<file path="src/rtl/clk_div_pkg.sv">
// Shared constants for the programmable clock divider.
package clk_div_pkg;

    localparam int DEFAULT_CNT_W  = 26;
    localparam int DEFAULT_PERIOD = 50000;   // 1 ms at 50 MHz
    localparam int DEFAULT_HIGH   = 25000;
    localparam int MIN_PERIOD     = 2;       // shorter active periods are clamped up to this

    // Width of the channel-select field; never narrower than one bit.
    function automatic int ch_sel_w(input int n);
        return (n > 1) ? $clog2(n) : 1;
    endfunction

endpackage

</file>
<file path="src/rtl/clk_div_ch.sv">
// One divider channel: period/high counter with pending and active settings.
// Settings are only swapped at a period boundary (wrap or SYNC), so a running
// period is never cut short and the counter can never pass the active period.
module clk_div_ch
    import clk_div_pkg::*;
#(
    parameter int CNT_W      = DEFAULT_CNT_W,
    parameter int DEF_PERIOD = DEFAULT_PERIOD,
    parameter int DEF_HIGH   = DEFAULT_HIGH
) (
    input  logic             clk,
    input  logic             rst,
    input  logic             en,
    input  logic             sync,
    input  logic             we,
    input  logic [CNT_W-1:0] cfg_period,
    input  logic [CNT_W-1:0] cfg_high,
    output logic             clk_out,
    output logic             tick
);

    logic [CNT_W-1:0] cnt, pend_p, pend_h, act_p, act_h;
    logic [CNT_W-1:0] nxt_pend_p, nxt_pend_h, eff_p, new_p, new_h, new_eff, cnt_nxt;
    logic             wrap, out_nxt;

    // Next-state: a same-edge write is forwarded straight into the active pair on wrap.
    always_comb begin
        nxt_pend_p = we ? cfg_period : pend_p;
        nxt_pend_h = we ? cfg_high   : pend_h;
        eff_p      = (act_p < CNT_W'(MIN_PERIOD)) ? CNT_W'(MIN_PERIOD) : act_p;
        wrap       = sync || (cnt >= eff_p - 1'b1);
        new_p      = wrap ? nxt_pend_p : act_p;
        new_h      = wrap ? nxt_pend_h : act_h;
        cnt_nxt    = wrap ? '0 : cnt + 1'b1;
        new_eff    = (new_p < CNT_W'(MIN_PERIOD)) ? CNT_W'(MIN_PERIOD) : new_p;
        // Low phase first; H=0 pins low, H>=P pins high (avoids P-H underflow).
        if (new_h == '0)
            out_nxt = 1'b0;
        else if (new_h >= new_eff)
            out_nxt = 1'b1;
        else
            out_nxt = (cnt_nxt >= new_eff - new_h);
    end

    // Pending settings accept writes whether or not the channel is running.
    always_ff @(posedge clk or posedge rst) begin
        if (rst) begin
            pend_p <= CNT_W'(DEF_PERIOD);
            pend_h <= CNT_W'(DEF_HIGH);
        end else begin
            pend_p <= nxt_pend_p;
            pend_h <= nxt_pend_h;
        end
    end

    // Counter, active settings and registered outputs; all hold while disabled.
    always_ff @(posedge clk or posedge rst) begin
        if (rst) begin
            cnt     <= '0;
            act_p   <= CNT_W'(DEF_PERIOD);
            act_h   <= CNT_W'(DEF_HIGH);
            clk_out <= 1'b0;
            tick    <= 1'b0;
        end else if (en) begin
            cnt     <= cnt_nxt;
            act_p   <= new_p;
            act_h   <= new_h;
            clk_out <= out_nxt;
            tick    <= wrap;
        end else begin
            tick    <= 1'b0;
        end
    end

endmodule

</file>
<file path="src/rtl/prog_clk_divider.sv">
// N_CH independent programmable clock dividers sharing one config port and SYNC.
module prog_clk_divider
    import clk_div_pkg::*;
#(
    parameter int N_CH       = 4,
    parameter int CNT_W      = DEFAULT_CNT_W,
    parameter int DEF_PERIOD = DEFAULT_PERIOD,
    parameter int DEF_HIGH   = DEFAULT_HIGH,
    localparam int CH_W      = ch_sel_w(N_CH)
) (
    input  logic              CLK,
    input  logic              RST,
    input  logic [N_CH-1:0]   EN,
    input  logic              SYNC,
    input  logic              CFG_WE,
    input  logic [CH_W-1:0]   CFG_CH,
    input  logic [CNT_W-1:0]  CFG_PERIOD,
    input  logic [CNT_W-1:0]  CFG_HIGH,
    output logic [N_CH-1:0]   CLK_OUT,
    output logic [N_CH-1:0]   TICK
);

    logic [N_CH-1:0] ch_we;

    for (genvar g = 0; g < N_CH; g++) begin : g_ch
        // Decode the write target; selects beyond N_CH match no channel.
        assign ch_we[g] = CFG_WE && (CFG_CH == CH_W'(g));

        clk_div_ch #(
            .CNT_W      (CNT_W),
            .DEF_PERIOD (DEF_PERIOD),
            .DEF_HIGH   (DEF_HIGH)
        ) u_ch (
            .clk        (CLK),
            .rst        (RST),
            .en         (EN[g]),
            .sync       (SYNC),
            .we         (ch_we[g]),
            .cfg_period (CFG_PERIOD),
            .cfg_high   (CFG_HIGH),
            .clk_out    (CLK_OUT[g]),
            .tick       (TICK[g])
        );
    end

endmodule

</file>
<file path="config.mk">
export PLATFORM = asap7
export DESIGN_NAME = prog_clk_divider
export DESIGN_NICKNAME = d
export VERILOG_FILES = /design/src/rtl/clk_div_pkg.sv /design/src/rtl/clk_div_ch.sv /design/src/rtl/prog_clk_divider.sv
export SDC_FILE = /design/constraint.sdc
export NUM_CORES = 2
export LEC_CHECK = 0
export ABC_CLOCK_PERIOD_IN_PS = 2440
export BUFFER_PORTS_ARGS = -buffer_cell BUFx2_ASAP7_75t_R
export CORE_ASPECT_RATIO = 1.2
export CORE_MARGIN = 1.2
export CORE_UTILIZATION = 58
export CORNER = TC
export DETAILED_ROUTE_END_ITERATION = 16
export GPL_ROUTABILITY_DRIVEN = 0
export HOLD_SLACK_MARGIN = 8.0
export PLACE_DENSITY = 0.85
export SYNTH_ARGS = -nofsm -noshare
export SYNTH_HDL_FRONTEND = slang
export SYNTH_SLANG_ARGS = --single-unit
</file>
<file path="constraint.sdc">
# times in ps, capacitances in fF
create_clock -name CLK -period 2440 [get_ports CLK]
set_input_delay 488 -clock CLK [delete_from_list [all_inputs] [get_ports CLK]]
set_output_delay 488 -clock CLK [all_outputs]
set_load 2 [all_outputs]
</file>
==> Word-level counts from Yosys, hierarchy flattened <==
Index checks and enable logic that the tools add are counted.
W data, S select, Z words.
{ "word_totals": {"latchBits": 0, "mem_count": 0, "mem_bits_ro": 0, "wordCells": 116, "out_inout_bits": 8, "input_bits": 62, "register_bits": 528, "mem_bits_rw": 0} }
{ "classes": {"n_div": 0, "order_cmp": 20, "multipliers": 0, "muxes": 40, "addsub": 12, "n_bitwise": 0, "n_reduce_logical": 13, "shift": 0, "n_eq_ne": 3} }
{ "op_table": {"columns": ["op", "count"], "rows": [
  ["$mux W26", 28],
  ["$ge A26 B26 Y1", 12],
  ["$lt A26 B2 Y1 const B", 8],
  ["$add A26 B1 Y26 const B", 4],
  ["$logic_not A26 Y1", 4],
  ["$sub A26 B1 Y26 const B", 4],
  ["$sub A26 B26 Y26", 4],
  ["$mux W1", 12],
  ["$eq A2 B2 Y1 const B", 2],
  ["$logic_and A1 B1 Y1", 4],
  ["$logic_or A1 B1 Y1", 4],
  ["$eq A2 B1 Y1 const B", 1],
  ["$logic_not A2 Y1", 1]
]} }

==> Logic depth before layout (Yosys ltp) <==
{ "logic_depth": {"depth_word": 12, "mapped_depth": 37, "mapped_depth_nobuf": 31} }

==> By module <==
A second synthesis with hierarchy kept.
{ "hier_totals": {"cells_unflattened": 6522, "area_unflattened_um2": 788.938} }
{ "modules_own_cells": {"columns": ["mod", "area_each_um2", "seq_area_each_um2", "cells_each", "instances"], "rows": [
  ["clk_div_ch", 197.107, 50.039, 1629, 4],
  ["prog_clk_divider", 0.510, 0.000, 6, 1]
]} }

==> Least setup slack after synthesis <==
No wires, ideal clock.
{ "synth_timing": {"path_kind": "input to register", "start": "in CFG_CH[0]", "end": "reg g_ch[2].u_ch.clk_out", "arrival_ps": 1288.1, "cell_stages": 28, "slack_ps": 1133.1, "path_cell_list": "INVx1 > AND3x1 > BUFx2 > BUFx2 > BUFx2 > NOR2x1 > AO21x1 > BUFx2 > OR5x1 > AO21x1 > AOI22x1 > AND3x1 > OR2x2 > FAx1 > AND5x1 > OR3x1 > AO221x1 > AO211x2 > AO221x1 > AND3x1 > MAJx2 > OA21x2 > XOR2x2 > XNOR2x2 > OR5x1 > NOR2x1 > OA22x2 > OA21x2"} }
{ "synth_via": {"elab_chain_cells": 10, "word_cells_on_any_way": 14, "classes_between": "add/sub: 1; order compare: 3; eq/ne: 1; mux: 7; reduce/logical: 2"} }
{ "synth_lines": {"columns": ["item", "line_no", "rtl"], "rows": [
  ["start, declared", "prog_clk_divider.sv:16", "input logic [CH_W-1:0] CFG_CH,"],
  ["$eq A2 B2 Y1 (*)", "prog_clk_divider.sv:27", "assign ch_we[g] = CFG_WE && (CFG_CH == CH_W'(g));"],
  ["$logic_and A1 B1 Y1 (*)", "prog_clk_divider.sv:27", null],
  ["$mux W26 (*)", "clk_div_ch.sv:28", "nxt_pend_p = we ? cfg_period : pend_p;"],
  ["via g_ch[2].u_ch.nxt_pend_p[8]", "clk_div_ch.sv:23", "logic [CNT_W-1:0] nxt_pend_p, nxt_pend_h, eff_p, new_p, new_h, new_eff, cnt_nxt;"],
  ["$mux W26 (*)", "clk_div_ch.sv:32", "new_p = wrap ? nxt_pend_p : act_p;"],
  ["$lt A26 B2 Y1", "clk_div_ch.sv:35", "new_eff = (new_p < CNT_W'(MIN_PERIOD)) ? CNT_W'(MIN_PERIOD) : new_p;"],
  ["$mux W26 (*)", "clk_div_ch.sv:35", null],
  ["$sub A26 B26 Y26", "clk_div_ch.sv:42", "out_nxt = (cnt_nxt >= new_eff - new_h);"],
  ["$ge A26 B26 Y1", "clk_div_ch.sv:42", null],
  ["$mux W1 (*)", "clk_div_ch.sv:39", "else if (new_h >= new_eff)"],
  ["$mux W1 (*)", "clk_div_ch.sv:37", "if (new_h == '0)"],
  ["end signal, assigned", "clk_div_ch.sv:68", "clk_out <= out_nxt;"],
  ["end, declared", "clk_div_ch.sv:18", "output logic clk_out,"]
]} }
Mark *: on every way through the listed nets, which the timed path passes. The rest lies on a longest branch.
A chain may end at the register's enable or synchronous reset.

==> Worst setup path after layout <==
{ "layout_timing": {"start": "reg g_ch[3].u_ch.act_p[12]", "end": "reg g_ch[3].u_ch.clk_out"} }
{ "layout_via": {"elab_chain_cells": 12, "word_cells_on_any_way": 16, "classes_between": "add/sub: 2; order compare: 5; mux: 7; reduce/logical: 2"} }
{ "layout_lines": {"columns": ["item", "line_no", "rtl"], "rows": [
  ["start, declared", "clk_div_ch.sv:22", "logic [CNT_W-1:0] cnt, pend_p, pend_h, act_p, act_h;"],
  ["start signal, assigned", "clk_div_ch.sv:60", "act_p <= CNT_W'(DEF_PERIOD);"],
  ["start signal, assigned", "clk_div_ch.sv:66", "act_p <= new_p;"],
  ["$lt A26 B2 Y1", "clk_div_ch.sv:30", "eff_p = (act_p < CNT_W'(MIN_PERIOD)) ? CNT_W'(MIN_PERIOD) : act_p;"],
  ["$mux W26", "clk_div_ch.sv:30", null],
  ["$sub A26 B1 Y26", "clk_div_ch.sv:31", "wrap = sync || (cnt >= eff_p - 1'b1);"],
  ["$ge A26 B26 Y1", "clk_div_ch.sv:31", null],
  ["$logic_or A1 B1 Y1", "clk_div_ch.sv:31", null],
  ["$mux W26", "clk_div_ch.sv:32", null],
  ["$lt A26 B2 Y1", "clk_div_ch.sv:35", null],
  ["$mux W26", "clk_div_ch.sv:35", null],
  ["$sub A26 B26 Y26", "clk_div_ch.sv:42", null],
  ["$ge A26 B26 Y1", "clk_div_ch.sv:42", null],
  ["$mux W1", "clk_div_ch.sv:39", null],
  ["$mux W1 (*)", "clk_div_ch.sv:37", null],
  ["end signal, assigned", "clk_div_ch.sv:68", null],
  ["end, declared", "clk_div_ch.sv:18", null]
]} }
Mark *: on every way between the ends. The rest lies on a longest branch, timed or not.

==> results.txt <==
----------------------------------------------------
[Status]
  Status ... finished clean

[Logic synthesis]
  Async SR Flop Fraction ... 100%
  Number of warning messages in the yosys log ... 1
  Number of storage elements in the synthesis netlist ... 528
  Sequential element share of the synthesized area ... 28.5%
  Average instance area after synthesis ... 0.124 um2
  Cell area after technology mapping ... 702 um2
  Library cells used by synthesis ... 53
  Leading register cell type out of synthesis ... DFFASRHQNx1_ASAP7_75t_R
  Number of instances in the synthesized netlist ... 5,660

[Global route]
  Largest net degree at the start of global routing ... 117
  Global-route total usage across every layer ... 14.3%
  Vias in the first global route ... 46.8k
  Congestion Overflow GR ... 0
  Global-route wire length before repair ... 25,800 um

[Setup path]
  CP Capture Type ... register
  Slowest stage cell, crit path ... AND4x1_ASAP7_75t_R
  Crit path DAT ... 1555 ps
  Top fanout value on the critical path ... 116
  Critical Path Start Type ... register
  CP required ... 2538 ps
  Largest incremental delay on the critical path ... 102 ps
  Start-to-end type of the worst setup path ... reg2reg
  Most repeated library cell on the critical path ... OAI21x1_ASAP7_75t_R

[Power]
  Share of total power consumed by net switching ... 41.1%
  Leak ... 517 nW
  Internal portion of total power ... 0.687 mW
  Fraction of power consumed by sequential logic ... 27.8%
  Total net switching power ... 0.480 mW
  Power density over cell area ... 1620 mW/mm2
  Final Total Pwr ... 1.17 mW
  Maximum vdd ir drop ... 1.20 mV
  Portion of total power attributed to combinational logic ... 55.4%
  Relative contribution of the clock network to total power ... 16.9%

[Layout]
  Fraction of final layout cells sized beyond drive strength 1 ... 27.8%
  Most common cell after layout, fill and taps aside ... AO21x1_ASAP7_75t_R
  Antenna diode count ... 0
  Commonest cells after routing, fill and taps aside ... AO21x1_ASAP7_75t_R (725), DFFASRHQNx1_ASAP7_75t_R (528), TIEHIx1_ASAP7_75t_R (528)
  Synthesis-to-finish area growth ... 2.56%
  Final core occ ... 60.1%
  Count of nets after finishing ... 5,891

[Route]
  Via density ... 8.79
  DR DRC count ... 0
  Final WL ... 17,200 um
  Routed vias ... 54.5k
  Avg WL per Cell ... 2.77 um
  Pre-antenna DRT Iters ... 7
  Routed Antenna Nets ... 0
  Count of routing violations after the opening detailed-route iteration ... 1,614

[Timing]
  Portion of the clock cycle consumed by the worst path in the final layout ... 59.7%
  Peak Freq ... 686 MHz
  Worst-case headroom to the max-slew limit ... 16.3%
  Setup violators final ... 0
  Time the final worst path needs with I/O delays and setup ... 1457 ps
  Actual transition at the worst max-transition pin ... 268 ps
  Final hold violation count ... 0
  Pins Over Slew Limit ... 0
  Setup repair after global routing missed its margin ... no
  Clock skew ... 13.5 ps
  Setup TNS ... 0 ps

[Clocking]
  Clock-pin slew reported for the worst setup and hold paths after clock tree synthesis ... 20 ps
  Depth of the CTS H-tree ... 1
  Quantity of hold-fixing buffers added after cts ... 0
  Post-CTS Resized ... 0
  Clock insertion delay at the later pin of the skew report ... 110 ps
  Clock tree sinks ... 528
  TritonCTS clock tree ... built
  Buffer cell driving the clock tree root ... BUFx8_ASAP7_75t_R
  Total clock buffers created by CTS ... 30
  Number of post-CTS setup repair buffers ... 0
  Longest Clk Path Bufs ... 3

[Placement]
  HPWL reported at the end of detailed placement ... 12,800 um
  Count of buffers inserted at the top-level ports ... 69

[Floorplanning]
  Chip Height ... 40.5 um
  Total I/O pin count ... 70
  Horizontal die dimension ... 34.2 um
  Number of core rows ... 140
  Die area ... 0.00138 mm2
  Initial core utilization ... 58.6%
  Core Footprint ... 0.00120 mm2

[Run]
  Maximum capacitance violations ... 0

[Hold path]
  Type of the tightest min-delay check ... reg2reg

----------------------------------------------------
worst max-delay path: cells and delay by family, from the launching register on:
kind	cells	cell delay, ps
AO/OA/AOI/OAI	18	649
AND/OR/NAND/NOR	7	355
XOR/XNOR	3	147
buffers and inverters	3	106
flip-flops	1	92
adder cells (fa/ha/maj)	1	35
layer usage:
metal,share of wire [%],global-route usage [%],routed length (um)
M7,0.076,0.0913,13
M6,0.099,0,17
M5,2.3,2.21,395
M4,15,3.25,2540
M3,51,30.4,8800
M2,31,33.4,5390
through the flow:
| step | cells | hold slack (ps) | setup slack (ps) | cell area [um2] |
|---|---|---|---|---|
| 2_1_floorplan | 6187 | 55.4 | 866 | 725 |
| 3_3_place_gp | 6144 | 58.7 | 920 | 706 |
| 3_5_place_dp | 6144 | 58.8 | 910 | 706 |
| 4_1_cts | 6199 | 58.3 | 1019 | 720 |
| 5_1_grt | 6199 | 59.4 | 954 | 720 |
| 6_report | 6199 | 58.7 | 983 | 720 |
layout make-up:
cell class	instances	area, um2
fillers	6068	479
clock inverters	15	2.96
repair buffers	106	8.38
flip-flops and latches	528	200
clock buffers	40	10.8
tie cells	528	23.1
multi-input cells	4230	446
well taps	351	10.2
inverters	401	17.6
power by group through the flow:
| stage | Sequential [mW] | Clock (mW) | Combinational [mW] |
|---|---|---|---|
| 2_1_floorplan | 0.302 | 0 | 0.610 |
| 3_3_place_gp | 0.327 | 0 | 0.628 |
| 3_5_place_dp | 0.328 | 0 | 0.635 |
| 4_1_cts | 0.323 | 0.197 | 0.638 |
| 5_1_grt | 0.326 | 0.204 | 0.668 |
| 6_report | 0.324 | 0.197 | 0.646 |
state kept, by name, indices dropped and copies added (netlist names):
name	count
g_ch.u_ch.act_h	104
g_ch.u_ch.act_p	104
g_ch.u_ch.clk_out	4
g_ch.u_ch.cnt	104
g_ch.u_ch.pend_h	104
g_ch.u_ch.pend_p	104
g_ch.u_ch.tick	4
worst paths after layout:
kind                                             start                 endpoint  slack (ps)  cells after the start
min in group asynchronous                          RST   g_ch[3].u_ch.pend_p[3]         399                      2
worst min-delay path            g_ch[3].u_ch.act_h[13]   g_ch[3].u_ch.act_h[13]          59                      1
worst max register to register  g_ch[3].u_ch.act_p[12]     g_ch[3].u_ch.clk_out         983                     32
worst min register to register  g_ch[3].u_ch.act_h[13]   g_ch[3].u_ch.act_h[13]          59                      1
worst max-delay path            g_ch[3].u_ch.act_p[12]     g_ch[3].u_ch.clk_out         983                     32
max in group asynchronous                          RST  g_ch[2].u_ch.pend_h[14]        1549                      5
synth_stat cells (all sizes together) (4+ instances only):
cell type,n,area share (%)
OA211,103,1.7
BUF,500,5.4
AOI21,134,2.2
AO221,46,0.96
AO32,35,0.58
OA33,4,0.083
AO22,19,0.36
OA22,22,0.46
OA21,387,5.6
MAJ,113,2.1
AND2,257,3.2
AO21,730,9.1
OR4,73,1.1
XOR2,104,2.4
AND4,166,2.4
NAND2,346,4.3
AOI211,46,1.1
DFFASRHQN,528,29
AOI22,19,0.39
AND3,302,3.8
AOI221,12,0.35
AND5,47,0.81
OR5,28,0.47
AO31,12,0.40
NAND3,31,0.75
FA,4,0.12
AO211,19,0.63
NOR3,20,0.46
NOR2,405,5.0
OA221,4,0.13
INV,401,2.5
OR2,176,2.2
XNOR2,229,5.2
OR3,203,2.5
OA31,14,0.44
OAI21,96,1.6
OAI22,15,0.31
cell families after synthesis:
group / count (synthesis) / share of synthesized area, %
flops: 528 / 28.5
xor+xnor: 333 / 7.62
other cells: 1 / 0.00623
buf+inv: 901 / 7.86
fa+ha+maj: 117 / 2.23
simple gates: 2054 / 27.0
compound gates: 1726 / 26.7
(Power assumes the default switching activity.)
